### config.mk
export PLATFORM = ihp-sg13g2
export DESIGN_NAME = serial_add_ctrl
export DESIGN_NICKNAME = d
export VERILOG_FILES = /design/src/rtl/serial_add_ctrl.sv
export SDC_FILE = /design/constraint.sdc
export NUM_CORES = 1
export LEC_CHECK = 0
export BUFFER_PORTS_ARGS = -buffer_cell sg13g2_buf_2
export CORE_AREA = 20 20 83 86
export CTS_CLUSTER_DIAMETER = 40
export CTS_CLUSTER_SIZE = 4
export DETAILED_ROUTE_END_ITERATION = 6
export DIE_AREA = 0 0 103 106
export HOLD_SLACK_MARGIN = 0.15
export MAX_ROUTING_LAYER = Metal4
export PLACE_DENSITY = 0.7
export SYNTH_ARGS = -nofsm -noshare
export SYNTH_HDL_FRONTEND = slang
export SYNTH_SLANG_ARGS = --single-unit
### constraint.sdc
create_clock -name i_clk -period 0.95 [get_ports i_clk]
set_input_delay 0.19 -clock i_clk [delete_from_list [all_inputs] [get_ports i_clk]]
set_output_delay 0.19 -clock i_clk [all_outputs]
set_load 0.02 [all_outputs]
### src/rtl/serial_add_ctrl.sv
// Control FSM and Mealy carry datapath for the N-bit serial adder.
// Drives the operand shift registers and assembles the sum LSB-first into o_sum.
module serial_add_ctrl #(
    parameter int N = 8
) (
    input  logic         i_clk,
    input  logic         i_rst,
    input  logic         i_start,
    input  logic         i_a_bit,
    input  logic         i_b_bit,
    output logic         o_ld,
    output logic         o_shift,
    output logic         o_sum_bit,
    output logic [N-1:0] o_sum,
    output logic         o_cout,
    output logic         o_busy,
    output logic         o_done
);

    localparam int CW = $clog2(N) + 1;

    typedef enum logic [1:0] {
        IDLE,
        LOAD,
        ADD,
        DONE
    } state_t;

    state_t        state;
    logic          carry;
    logic [CW-1:0] count;
    logic          sum_bit;
    logic          carry_next;

    assign sum_bit    = i_a_bit ^ i_b_bit ^ carry;
    assign carry_next = (i_a_bit & i_b_bit) | (carry & (i_a_bit ^ i_b_bit));
    assign o_sum_bit  = o_shift & sum_bit;

    // Strobes are registered alongside the state so they track it exactly.
    always_ff @(posedge i_clk) begin
        if (i_rst) begin
            state   <= IDLE;
            carry   <= 1'b0;
            count   <= '0;
            o_sum   <= '0;
            o_cout  <= 1'b0;
            o_ld    <= 1'b0;
            o_shift <= 1'b0;
            o_busy  <= 1'b0;
            o_done  <= 1'b0;
        end else begin
            o_ld    <= 1'b0;
            o_shift <= 1'b0;
            o_busy  <= 1'b0;
            o_done  <= 1'b0;
            case (state)
                IDLE: begin
                    if (i_start) begin
                        state  <= LOAD;
                        o_ld   <= 1'b1;
                        o_busy <= 1'b1;
                    end
                end
                LOAD: begin
                    carry   <= 1'b0;
                    count   <= '0;
                    o_sum   <= '0;
                    o_cout  <= 1'b0;
                    state   <= ADD;
                    o_shift <= 1'b1;
                    o_busy  <= 1'b1;
                end
                ADD: begin
                    carry <= carry_next;
                    o_sum <= {sum_bit, o_sum[N-1:1]};
                    count <= count + CW'(1);
                    if (count == CW'(N - 1)) begin
                        state  <= DONE;
                        o_cout <= carry_next;
                        o_done <= 1'b1;
                    end else begin
                        o_shift <= 1'b1;
                        o_busy  <= 1'b1;
                    end
                end
                DONE: begin
                    state <= IDLE;
                end
                default: begin
                    state <= IDLE;
                end
            endcase
        end
    end

endmodule

==> results by group, run 1 <==
Yosys
  – Post-synth top area cell: dfrbpq_1
  – Distinct cell type count after synthesis: 25
  – Synthesized area per cell: 16.66 µm²
  – Top cells by area, synth: dfrbpq_1 53%, a21oi_1 5.9%, nor2_1 4.7%
  – Ys flop type: dfrbpq_1
  – Sequential area share after synthesis: 0.5300
  – Share of the synthesized area in the top cell type: 0.5300
  – Mapped cell area: ~0.0018 mm²
  – Synth Instances: 111
  – Synth warn: 1
  – Top-count cell post-synth: dfrbpq_1
  – Seq cells post-synth: 20
  – Post-synth top cells: 20 x dfrbpq_1, 12 x a21oi_1, 12 x nor2_1

Setup path
  – CP Launch Type: input port
  – CP arrival: between 0.6 and 0.7 ns
  – Critical path capture point type: output pin
  – Crit-path max FO: 3
  – WS Path Type: input port to output pin
  – WP data required: between 0.7 and 0.8 ns
  – Worst path cell trace: buf_2, xnor2_1, xnor2_1, and2_1, buf_2
  – Max incr delay on CP: around 0.12 ns
  – Slowest cell on crit path: xnor2_1

Detailed routing
  – Initial drt markers: 64
  – Vias per inst: around 5.6
  – First-pass iteration count of the detailed router: 4
  – Total routed wirelength: ~3400 µm
  – DRC Markers: 0
  – Metal4 routed WL: between 100 and 150 µm
  – DR WL/cell: approximately 21 µm
  – WL Metal3: roughly 1300 µm
  – Vias post-DR: 905
  – Metal2 wire length: roughly 1900 µm
  – Antenna-violating nets left: 0

Place
  – Count of input and output buffers: 18
  – GP Congestion: between 0.6 and 0.7
  – Inst Count DP: about 150
  – DP HPWL: around 2600 µm

Timing
  – Worst Max-Slew Pin Slew: 0.1594 ns
  – FMAX: 1130 MHz
  – Unrepaired setup endpoints after global routing: no
  – Hold WS: about 0.17 ns
  – Max-fanout violation count: 0
  – Finish-stage setup viols: 0
  – Final hold violations: 0
  – Skew final: ~0.0058 ns
  – Fin. max-slew vios: 0
  – Worst slew margin: 0.9364
  – Final TNS setup: 0 ns
  – Min cycle time layout: ~0.88 ns
  – Period utilization: 0.9316

Clock tree
  – H-tree Lvls: 2
  – Bufs on Longest Clock Path: 2
  – Clk sinks: 20
  – Later-pin clock latency in the skew report: 0.19 ns
  – Clock Pin Slew Worst Setup and Hold Paths: approximately 0.060 ns
  – CTS Buf Count: 5
  – CTS tree: built
  – Root buffer cell: buf_2

Global route
  – First-pass GRT wire length: approximately 5400 µm
  – Vias in the first global route: approximately 930
  – Gr ovfl total: 0
  – Largest net degree at the start of global routing: 9
  – Antenna violations before repair: 0
  – GRT Overall Usage: 0.06497

Pwr
  – Pwr Density: 714.3 mW/mm²
  – Power share of the clock group: 0.172
  – Sequential fraction of design power: 0.741
  – Switching share of power: 0.1708
  – Leak: roughly 0.10 µW
  – Logic pwr share: 0.087
  – Worst IR drop on VDD: between 4 and 5 mV
  – Net switching power: 272.7 µW
  – Power Internal: about 1300 µW

Die
  – # Taps: 0
  – Rows: 16
  – Height of the die: ~110 µm
  – Chip width: 103 µm
  – Core area: approximately 0.0038 mm²
  – Die area: between 0.01 and 0.015 mm²
  – IO Count: 19
  – Initial core utilization: 0.4899

Run status
  – Status: finished clean

Finish
  – Layout cell share with drive strength beyond 1: 0.1925
  – Area grow syn2layout: 20.90%
  – Final net count: 168
  – Layout fillers: 212
  – Ant diodes: 0
  – Finished Layout Cells: between 150 and 200

Flow run
  – Max cap viols: 0

Min path
  – Hold Crit Class: input port to flip-flop
[per-stage QoR]
stage	area (µm²)	total power (µW)	setup slack, ns	util
detailed placement	2168	1336	0.06358	0.5745
floorplan	1987	1292	0.1136	-
global placement	2168	1331	0.09034	0.5745
global route	2235	1656	0.01725	0.5923
CTS	2215	1605	0.02939	0.5870
finish	2235	1597	0.06502	0.5923
[routing by layer]
layer	global-route usage	part of all wire
Metal5	-	0
Metal4	0.002759	0.040
Metal3	0.06715	0.40
Metal2	0.1241	0.56
[repair_timing]
item,in CTS,in global routing
gates resized for setup,1,3
endpoints found under the hold margin,0,0
hold buffers,0,0
endpoints found under the setup margin,1,9
setup buffers,0,2
[registers in the layout (all words and copies together), names as in the netlist]
signal and flops:
o_sum 8, count 4, state 2, carry 1, o_busy 1, o_cout 1
o_done 1, o_ld 1, o_shift 1
[worst paths after layout]
check | endpoint | from | slack [ns] | cells after the start
setup / recovery | o_sum_bit | i_a_bit | 0.07 | 5
hold / removal | count[3] | i_rst | 0.17 | 2
setup reg to reg | count[3] | count[1] | 0.08 | 4
hold reg to reg | o_sum[0] | o_sum[0] | 0.33 | 2
[power groups by stage]
| stage | Combinational, µW | Sequential (µW) | Clock (µW) |
|---|---|---|---|
| floorplan | 87.9 | 1200 | 0 |
| global placement | 131 | 1200 | 0 |
| detailed placement | 136 | 1200 | 0 |
| CTS | 136 | 1180 | 287 |
| global route | 154 | 1180 | 319 |
| finish | 138 | 1180 | 275 |
[placed cells by master, fill, tap and decap left out, types with 3 or more instances in the layout]
cell / synthesis / layout
nor2_1: 12 / 12
tiehi: 1 / 20
nor2b_1: 9 / 9
nand3b_1: 3 / 3
buf_1: 2 / 13
and2_1: 5 / 5
inv_1: 4 / 4
buf_2: 1 / 23
a22oi_1: 6 / 6
dfrbpq_1: 20 / 16
dfrbpq_2: 0 / 4
nand3_1: 4 / 4
nand2_1: 7 / 7
a21oi_1: 12 / 12
o21ai_1: 9 / 9
[worst max-delay path, delay by kind of cell]
family                 cells  cell delay, ns
XOR/XNOR                   2            0.23
buffers and inverters      2            0.17
AND/OR/NAND/NOR            1            0.11
[area by class of cell]
cell class,instances,area (µm²),area share
Timing Repair Buffer,31,257.6,0.1153
Sequential cell,20,987.0,0.4416
Inverter,4,21.77,0.009740
Clock buffer,5,45.36,0.02029
Multi-Input combinational cell,81,778.4,0.3482
Tie cell,20,145.2,0.06494
[cell families (layout without fill, tap and decap cells)]
group	Yosys count	after routing	synth area share
simple gates	47	47	0.2257
compound gates	30	30	0.1599
flops	20	20	0.5300
buf+inv	9	40	0.04515
xor+xnor	2	2	0.01570
mux	2	2	0.01963
other cells	1	20	0.003926
(Power assumes the default switching activity.)
==> run 2, diff against run 1 <==
--- a/config.mk
+++ b/config.mk
@@ -11,6 +11,7 @@
 export CTS_CLUSTER_SIZE = 4
 export DETAILED_ROUTE_END_ITERATION = 6
 export DIE_AREA = 0 0 103 106
+export GPL_TIMING_DRIVEN = 0
 export HOLD_SLACK_MARGIN = 0.15
 export MAX_ROUTING_LAYER = Metal4
 export PLACE_DENSITY = 0.7
==> results by group, run 2 (synthesis results as in run 1) <==
Setup path
  – Crit path max-delay family: flip-flops
  – CP arrival: 0.70 ns
  – WS Path Type: flip-flop to output pin
  – WP data required: approximately 0.76 ns
  – R2R Path Start: count[0]
  – Setup slack, reg-to-reg: approximately 0.080 ns
  – CP Launch Type: flip-flop
  – Crit-path max FO: 5
  – Worst path cell trace: xnor2_1, and2_1, buf_2
  – Critical path capture point type: output pin
  – Critical path depth: 3
  – Reg2reg end: count[3]
  – Max incr delay on CP: about 0.22 ns
  – Slowest cell on crit path: dfrbpq_2
  – Crit path buf inv count: 1
  – Reg2reg path depth: 4

Detailed routing
  – Highest Signal Layer: Metal4
  – Initial drt markers: 45
  – Antenna-violating nets left: 0
  – DRC Markers: 0
  – Vias per inst: between 5 and 6
  – Metal2 wire length: 1756 µm
  – First-pass iteration count of the detailed router: 4
  – Total routed wirelength: about 3300 µm
  – WL Metal3: between 1000 and 1500 µm
  – Vias post-DR: 883
  – DR WL/cell: 20.22 µm
  – Metal4 routed WL: about 140 µm

Run status
  – Status: finished clean

Pwr
  – Pwr Density: a little over 700 mW/mm²
  – Sequential fraction of design power: 0.729
  – Net switching power: between 200 and 300 µW
  – Power share of the clock group: 0.175
  – Power Internal: about 1300 µW
  – Logic pwr share: 0.096
  – Switching share of power: 0.1729
  – Worst IR drop on VDD: between 7 and 8 mV
  – Leak: about 0.10 µW

Finish
  – Sequential cell area: ~990 µm²
  – Layout fillers: 207
  – Multi-input gate area: 778.4 µm²
  – Ant diodes: 0
  – Biggest regs: o_sum: 8 flops, count: 4 flops, state: 2 flops
  – Max reg flops: 8
  – Area grow syn2layout: 24.04%
  – Biggest register: o_sum
  – Most common cell after layout, fill and taps aside: buf_2
  – Final net count: 168
  – Commonest non-fill, non-tap cells in the layout: 25 x buf_2, 20 x tiehi, 16 x dfrbpq_1
  – Layout cell share with drive strength beyond 1: 0.2360

Place
  – Count of input and output buffers: 18
  – GP Congestion: 0.6004
  – DP HPWL: 2542 µm

Die
  – IO Count: 19
  – Chip width: approximately 100 µm
  – Height of the die: about 110 µm
  – Die area: around 0.011 mm²
  – Core area: around 0.0038 mm²
  – Rows: 16
  – # Taps: 0
  – Initial core utilization: 0.4899

Global route
  – Gr ovfl total: 0
  – Vias in the first global route: just under 900
  – Largest net degree at the start of global routing: 9
  – GRT Overall Usage: 0.06308
  – Antenna violations before repair: 0
  – First-pass GRT wire length: between 5000 and 6000 µm

Min path
  – Hold path depth: 3
  – Hold Crit Class: input port to flip-flop
  – WHS Endpoint: o_ld
  – Min-delay src: i_start

Clock tree
  – Clk sinks: 20
  – Clock Pin Slew Worst Setup and Hold Paths: around 0.060 ns
  – Bufs on Longest Clock Path: 2
  – Root buffer cell: buf_2
  – Later-pin clock latency in the skew report: between 0.15 and 0.2 ns
  – CTS tree: built
  – H-tree Lvls: 2
  – CTS Buf Count: 5

Flow run
  – Max cap viols: 0

Timing
  – Min cycle time layout: 0.8893 ns
  – Max-fanout violation count: 0
  – Worst slew margin: 0.9386
  – Finish-stage setup viols: 0
  – Final TNS setup: 0 ns
  – FMAX: 1124 MHz
  – Period utilization: 0.9361
  – Fin. max-slew vios: 0
  – Skew final: 0.01010 ns
  – Hold WS: roughly 0.19 ns
  – Final hold violations: 0
  – Worst Max-Slew Pin Slew: 0.1539 ns
-- run 2: worst max-delay path by stage --
stage	from	to	slack, ns
6_report	carry	o_sum_bit	0.06
4_1_cts	i_a_bit	o_sum_bit	0.004
5_1_grt	count[0]	count[3]	-0.003
3_3_place_gp	count[0]	count[3]	-0.02
2_1_floorplan	count[0]	count[3]	0.11
3_5_place_dp	state[1]	o_sum[7]	-0.09
-- run 2: per-stage QoR --
step / std cells / utilization / cell area, µm² / setup slack, ns / total power [µW]
CTS: 160 / 0.5990 / 2261 / 0.004088 / 1622
global placement: 148 / 0.5697 / 2150 / -0.01695 / 1334
finish: 161 / 0.6077 / 2293 / 0.06070 / 1617
detailed placement: 152 / 0.5774 / 2179 / -0.08709 / 1342
global route: 161 / 0.6077 / 2293 / -0.002519 / 1679
floorplan: 130 / - / 1987 / 0.1136 / 1292
-- run 2: worst reg2reg max path, stage delays in order, from the launching register on --
cell and delay, ns:
dfrbpq_2 0.24, nand3_1 0.11, nand3b_1 0.19, a21o_1 0.16
a21oi_2 0.07
-- run 2: cell type report --
class,count,area share
flip-flops and latches,20,0.4304
multi-input cells,81,0.3394
repair buffers,26,0.1100
tie cells,20,0.06329
plain buffers,5,0.02769
clock buffers,5,0.01978
inverters,4,0.009494
-- run 2: repair_timing --
action	CTS	global route
setup buffers	2	1
endpoints found under the setup margin	10	12
hold buffers	1	0
pin swaps	1	2
gates cloned	0	0
hold endpoints to repair	1	0
gates resized for setup	3	8
-- run 2: power by group through the flow --
stage	combinational (µW)	sequential [µW]	clock (µW)
after global routing	172	1180	329
after global placement	139	1200	0
after CTS	149	1180	297
after floorplan	87.9	1200	0
final	156	1180	283
after detailed placement	145	1200	0
-- run 2: routing by layer --
layer,vias to the layer above,global-route usage
Metal5,-,-
Metal3,30,0.06616
Metal4,0,0
Metal1,480,-
Metal2,373,0.1218
==> run 3, diff against run 2 <==
--- a/config.mk
+++ b/config.mk
@@ -14,7 +14,7 @@
 export GPL_TIMING_DRIVEN = 0
 export HOLD_SLACK_MARGIN = 0.15
 export MAX_ROUTING_LAYER = Metal4
-export PLACE_DENSITY = 0.7
+export PLACE_DENSITY = 0.73
 export SYNTH_ARGS = -nofsm -noshare
 export SYNTH_HDL_FRONTEND = slang
 export SYNTH_SLANG_ARGS = --single-unit
==> constraint.sdc (replaced) <==
create_clock -name i_clk -period 0.8 [get_ports i_clk]
set_input_delay 0.16 -clock i_clk [delete_from_list [all_inputs] [get_ports i_clk]]
set_output_delay 0.16 -clock i_clk [all_outputs]
set_load 0.02 [all_outputs]
==> results by group, run 3 (synthesis results as in run 1) <==
Die
  – IO Count: 19
  – Height of the die: about 110 µm
  – Die area: 0.01092 mm²
  – Initial core utilization: 0.4899
  – # Taps: 0
  – Core area: 0.003774 mm²
  – Rows: 16
  – Chip width: roughly 100 µm

Detailed routing
  – Metal2 wire length: 2312 µm
  – Total routed wirelength: 4164 µm
  – Initial drt markers: slightly below 70
  – DR WL/cell: approximately 23 µm
  – Metal4 routed WL: 299 µm
  – Highest Signal Layer: Metal4
  – DRC Markers: 0
  – WL Metal3: around 1600 µm
  – Vias post-DR: 996
  – Antenna-violating nets left: 0
  – First-pass iteration count of the detailed router: 4
  – Vias per inst: around 5.5

Finish
  – Post-route cell area: between 0.002 and 0.003 mm²
  – Commonest non-fill, non-tap cells in the layout: 26 x buf_2, 20 x tiehi, 18 x buf_1
  – Layout cell share with drive strength beyond 1: 0.3039
  – Area grow syn2layout: 47.40%
  – Biggest register: o_sum
  – Finished Layout Cells: around 180
  – Biggest regs: o_sum: 8 flops, count: 4 flops, state: 2 flops
  – Most common cell after layout, fill and taps aside: buf_2
  – Max reg flops: 8
  – Final net count: approximately 190
  – Ant diodes: 0

Setup path
  – CP Launch Type: flip-flop
  – End of the critical path: o_cout
  – R2R Path Start: count[1]
  – WS Path Type: flip-flop to flip-flop
  – Reg2reg path depth: 4
  – CP startpoint: count[1]
  – CP arrival: about 1.0 ns
  – WP data required: 0.88 ns
  – Setup slack, reg-to-reg: -0.12 ns
  – Crit-path max FO: 3
  – Critical path capture point type: flip-flop
  – Reg2reg end: o_cout

Clock tree
  – CTS Buf Count: 5
  – Later-pin clock latency in the skew report: 0.19 ns
  – Clk sinks: 20
  – Bufs on Longest Clock Path: 2
  – Root buffer cell: buf_2
  – CTS tree: built
  – H-tree Lvls: 2
  – Clock Pin Slew Worst Setup and Hold Paths: ~0.070 ns

Timing
  – Worst slew margin: 0.9179
  – Final hold violations: 0
  – Skew final: about 0.008 ns
  – Fin. max-slew vios: 0
  – Period utilization: 1.153
  – Unrepaired setup endpoints after global routing: yes
  – FMAX: between 1000 and 1500 MHz
  – Final worst slack: -0.1224 ns
  – Max-fanout violation count: 0
  – Finish-stage setup viols: 13
  – Min cycle time layout: 0.9224 ns
  – Worst Max-Slew Pin Slew: a little over 0.2 ns
  – Hold WS: approximately 0.25 ns

Place
  – DP HPWL: roughly 2600 µm
  – GP Congestion: a little over 0.6
  – Count of input and output buffers: 18
  – Pre-CTS WS: -0.2721 ns
  – Post-place instance area: around 0.0022 mm²
  – Inst Count DP: ~150

Global route
  – Gr ovfl total: 0
  – Largest net degree at the start of global routing: 9
  – First-pass GRT wire length: between 5000 and 6000 µm
  – Antenna violations before repair: 0
  – GRT Overall Usage: 0.07052
  – Vias in the first global route: roughly 960

Pwr
  – Worst IR drop on VDD: between 6 and 7 mV
  – Total Power: 2075 µW
  – Pwr Density: approximately 760 mW/mm²
  – Leak: between 0.08 and 0.09 µW

Run status
  – Failing checks: setup timing
  – Status: finished with violations

Flow run
  – Max cap viols: 0

Min path
  – Hold Crit Class: input port to flip-flop
run 3: worst min-delay path by stage:
stage | start | end | cells after the start
2_1_floorplan | i_rst | count[3] | 1
3_3_place_gp | o_sum[0] | o_sum[0] | 2
5_1_grt | i_rst | o_sum[0] | 3
6_report | i_rst | o_sum[0] | 3
4_1_cts | i_rst | o_sum[0] | 3
3_5_place_dp | o_sum[0] | o_sum[0] | 2
run 3: power breakdown:
| part | internal (µW) | switching, µW |
|---|---|---|
| Combinational | 164 | 140 |
| Clock | 152 | 221 |
| Sequential | 1380 | 12.6 |
| Total | 1700 | 373 |
run 3: repair_timing:
item | CTS | global route
endpoints found under the setup margin | 14 | 19
setup buffers | 10 | 10
gates resized for setup | 20 | 18
cloned | 0 | 0
pin swaps | 8 | 13
endpoints found under the hold margin | 2 | 0
hold buffers | 2 | 0
run 3: worst max-delay path, stage by stage (launching register included):
cell	delay, ns
dfrbpq_2	0.20
nand3_1	0.13
nand3b_1	0.25
nor2_2	0.12
a21o_1	0.12
run 3: area by class of cell:
type	instances	area (µm²)
Buffer	5	145.2
Clock buffer	7	59.88
Fill cell	159	1049
Inverter	4	23.59
Multi-Input combinational cell	81	823.7
Sequential cell	20	988.8
Tie cell	20	145.2
Timing Repair Buffer	44	538.9
run 3: per-layer routing:
| layer | vias up | GRT usage |
|---|---|---|
| Metal1 | 516 | - |
| Metal5 | - | - |
| Metal2 | 435 | 0.1389 |
| Metal4 | 0 | 0.002759 |
| Metal3 | 45 | 0.07011 |
run 3: per-stage QoR:
step                setup TNS [ns]  utilization
floorplan                 -0.02984            -
global route                -1.356       0.7221
CTS                       -0.09039       0.6563
detailed placement          -2.116       0.5784
finish                     -0.6665       0.7221
global placement           -0.3963       0.5707
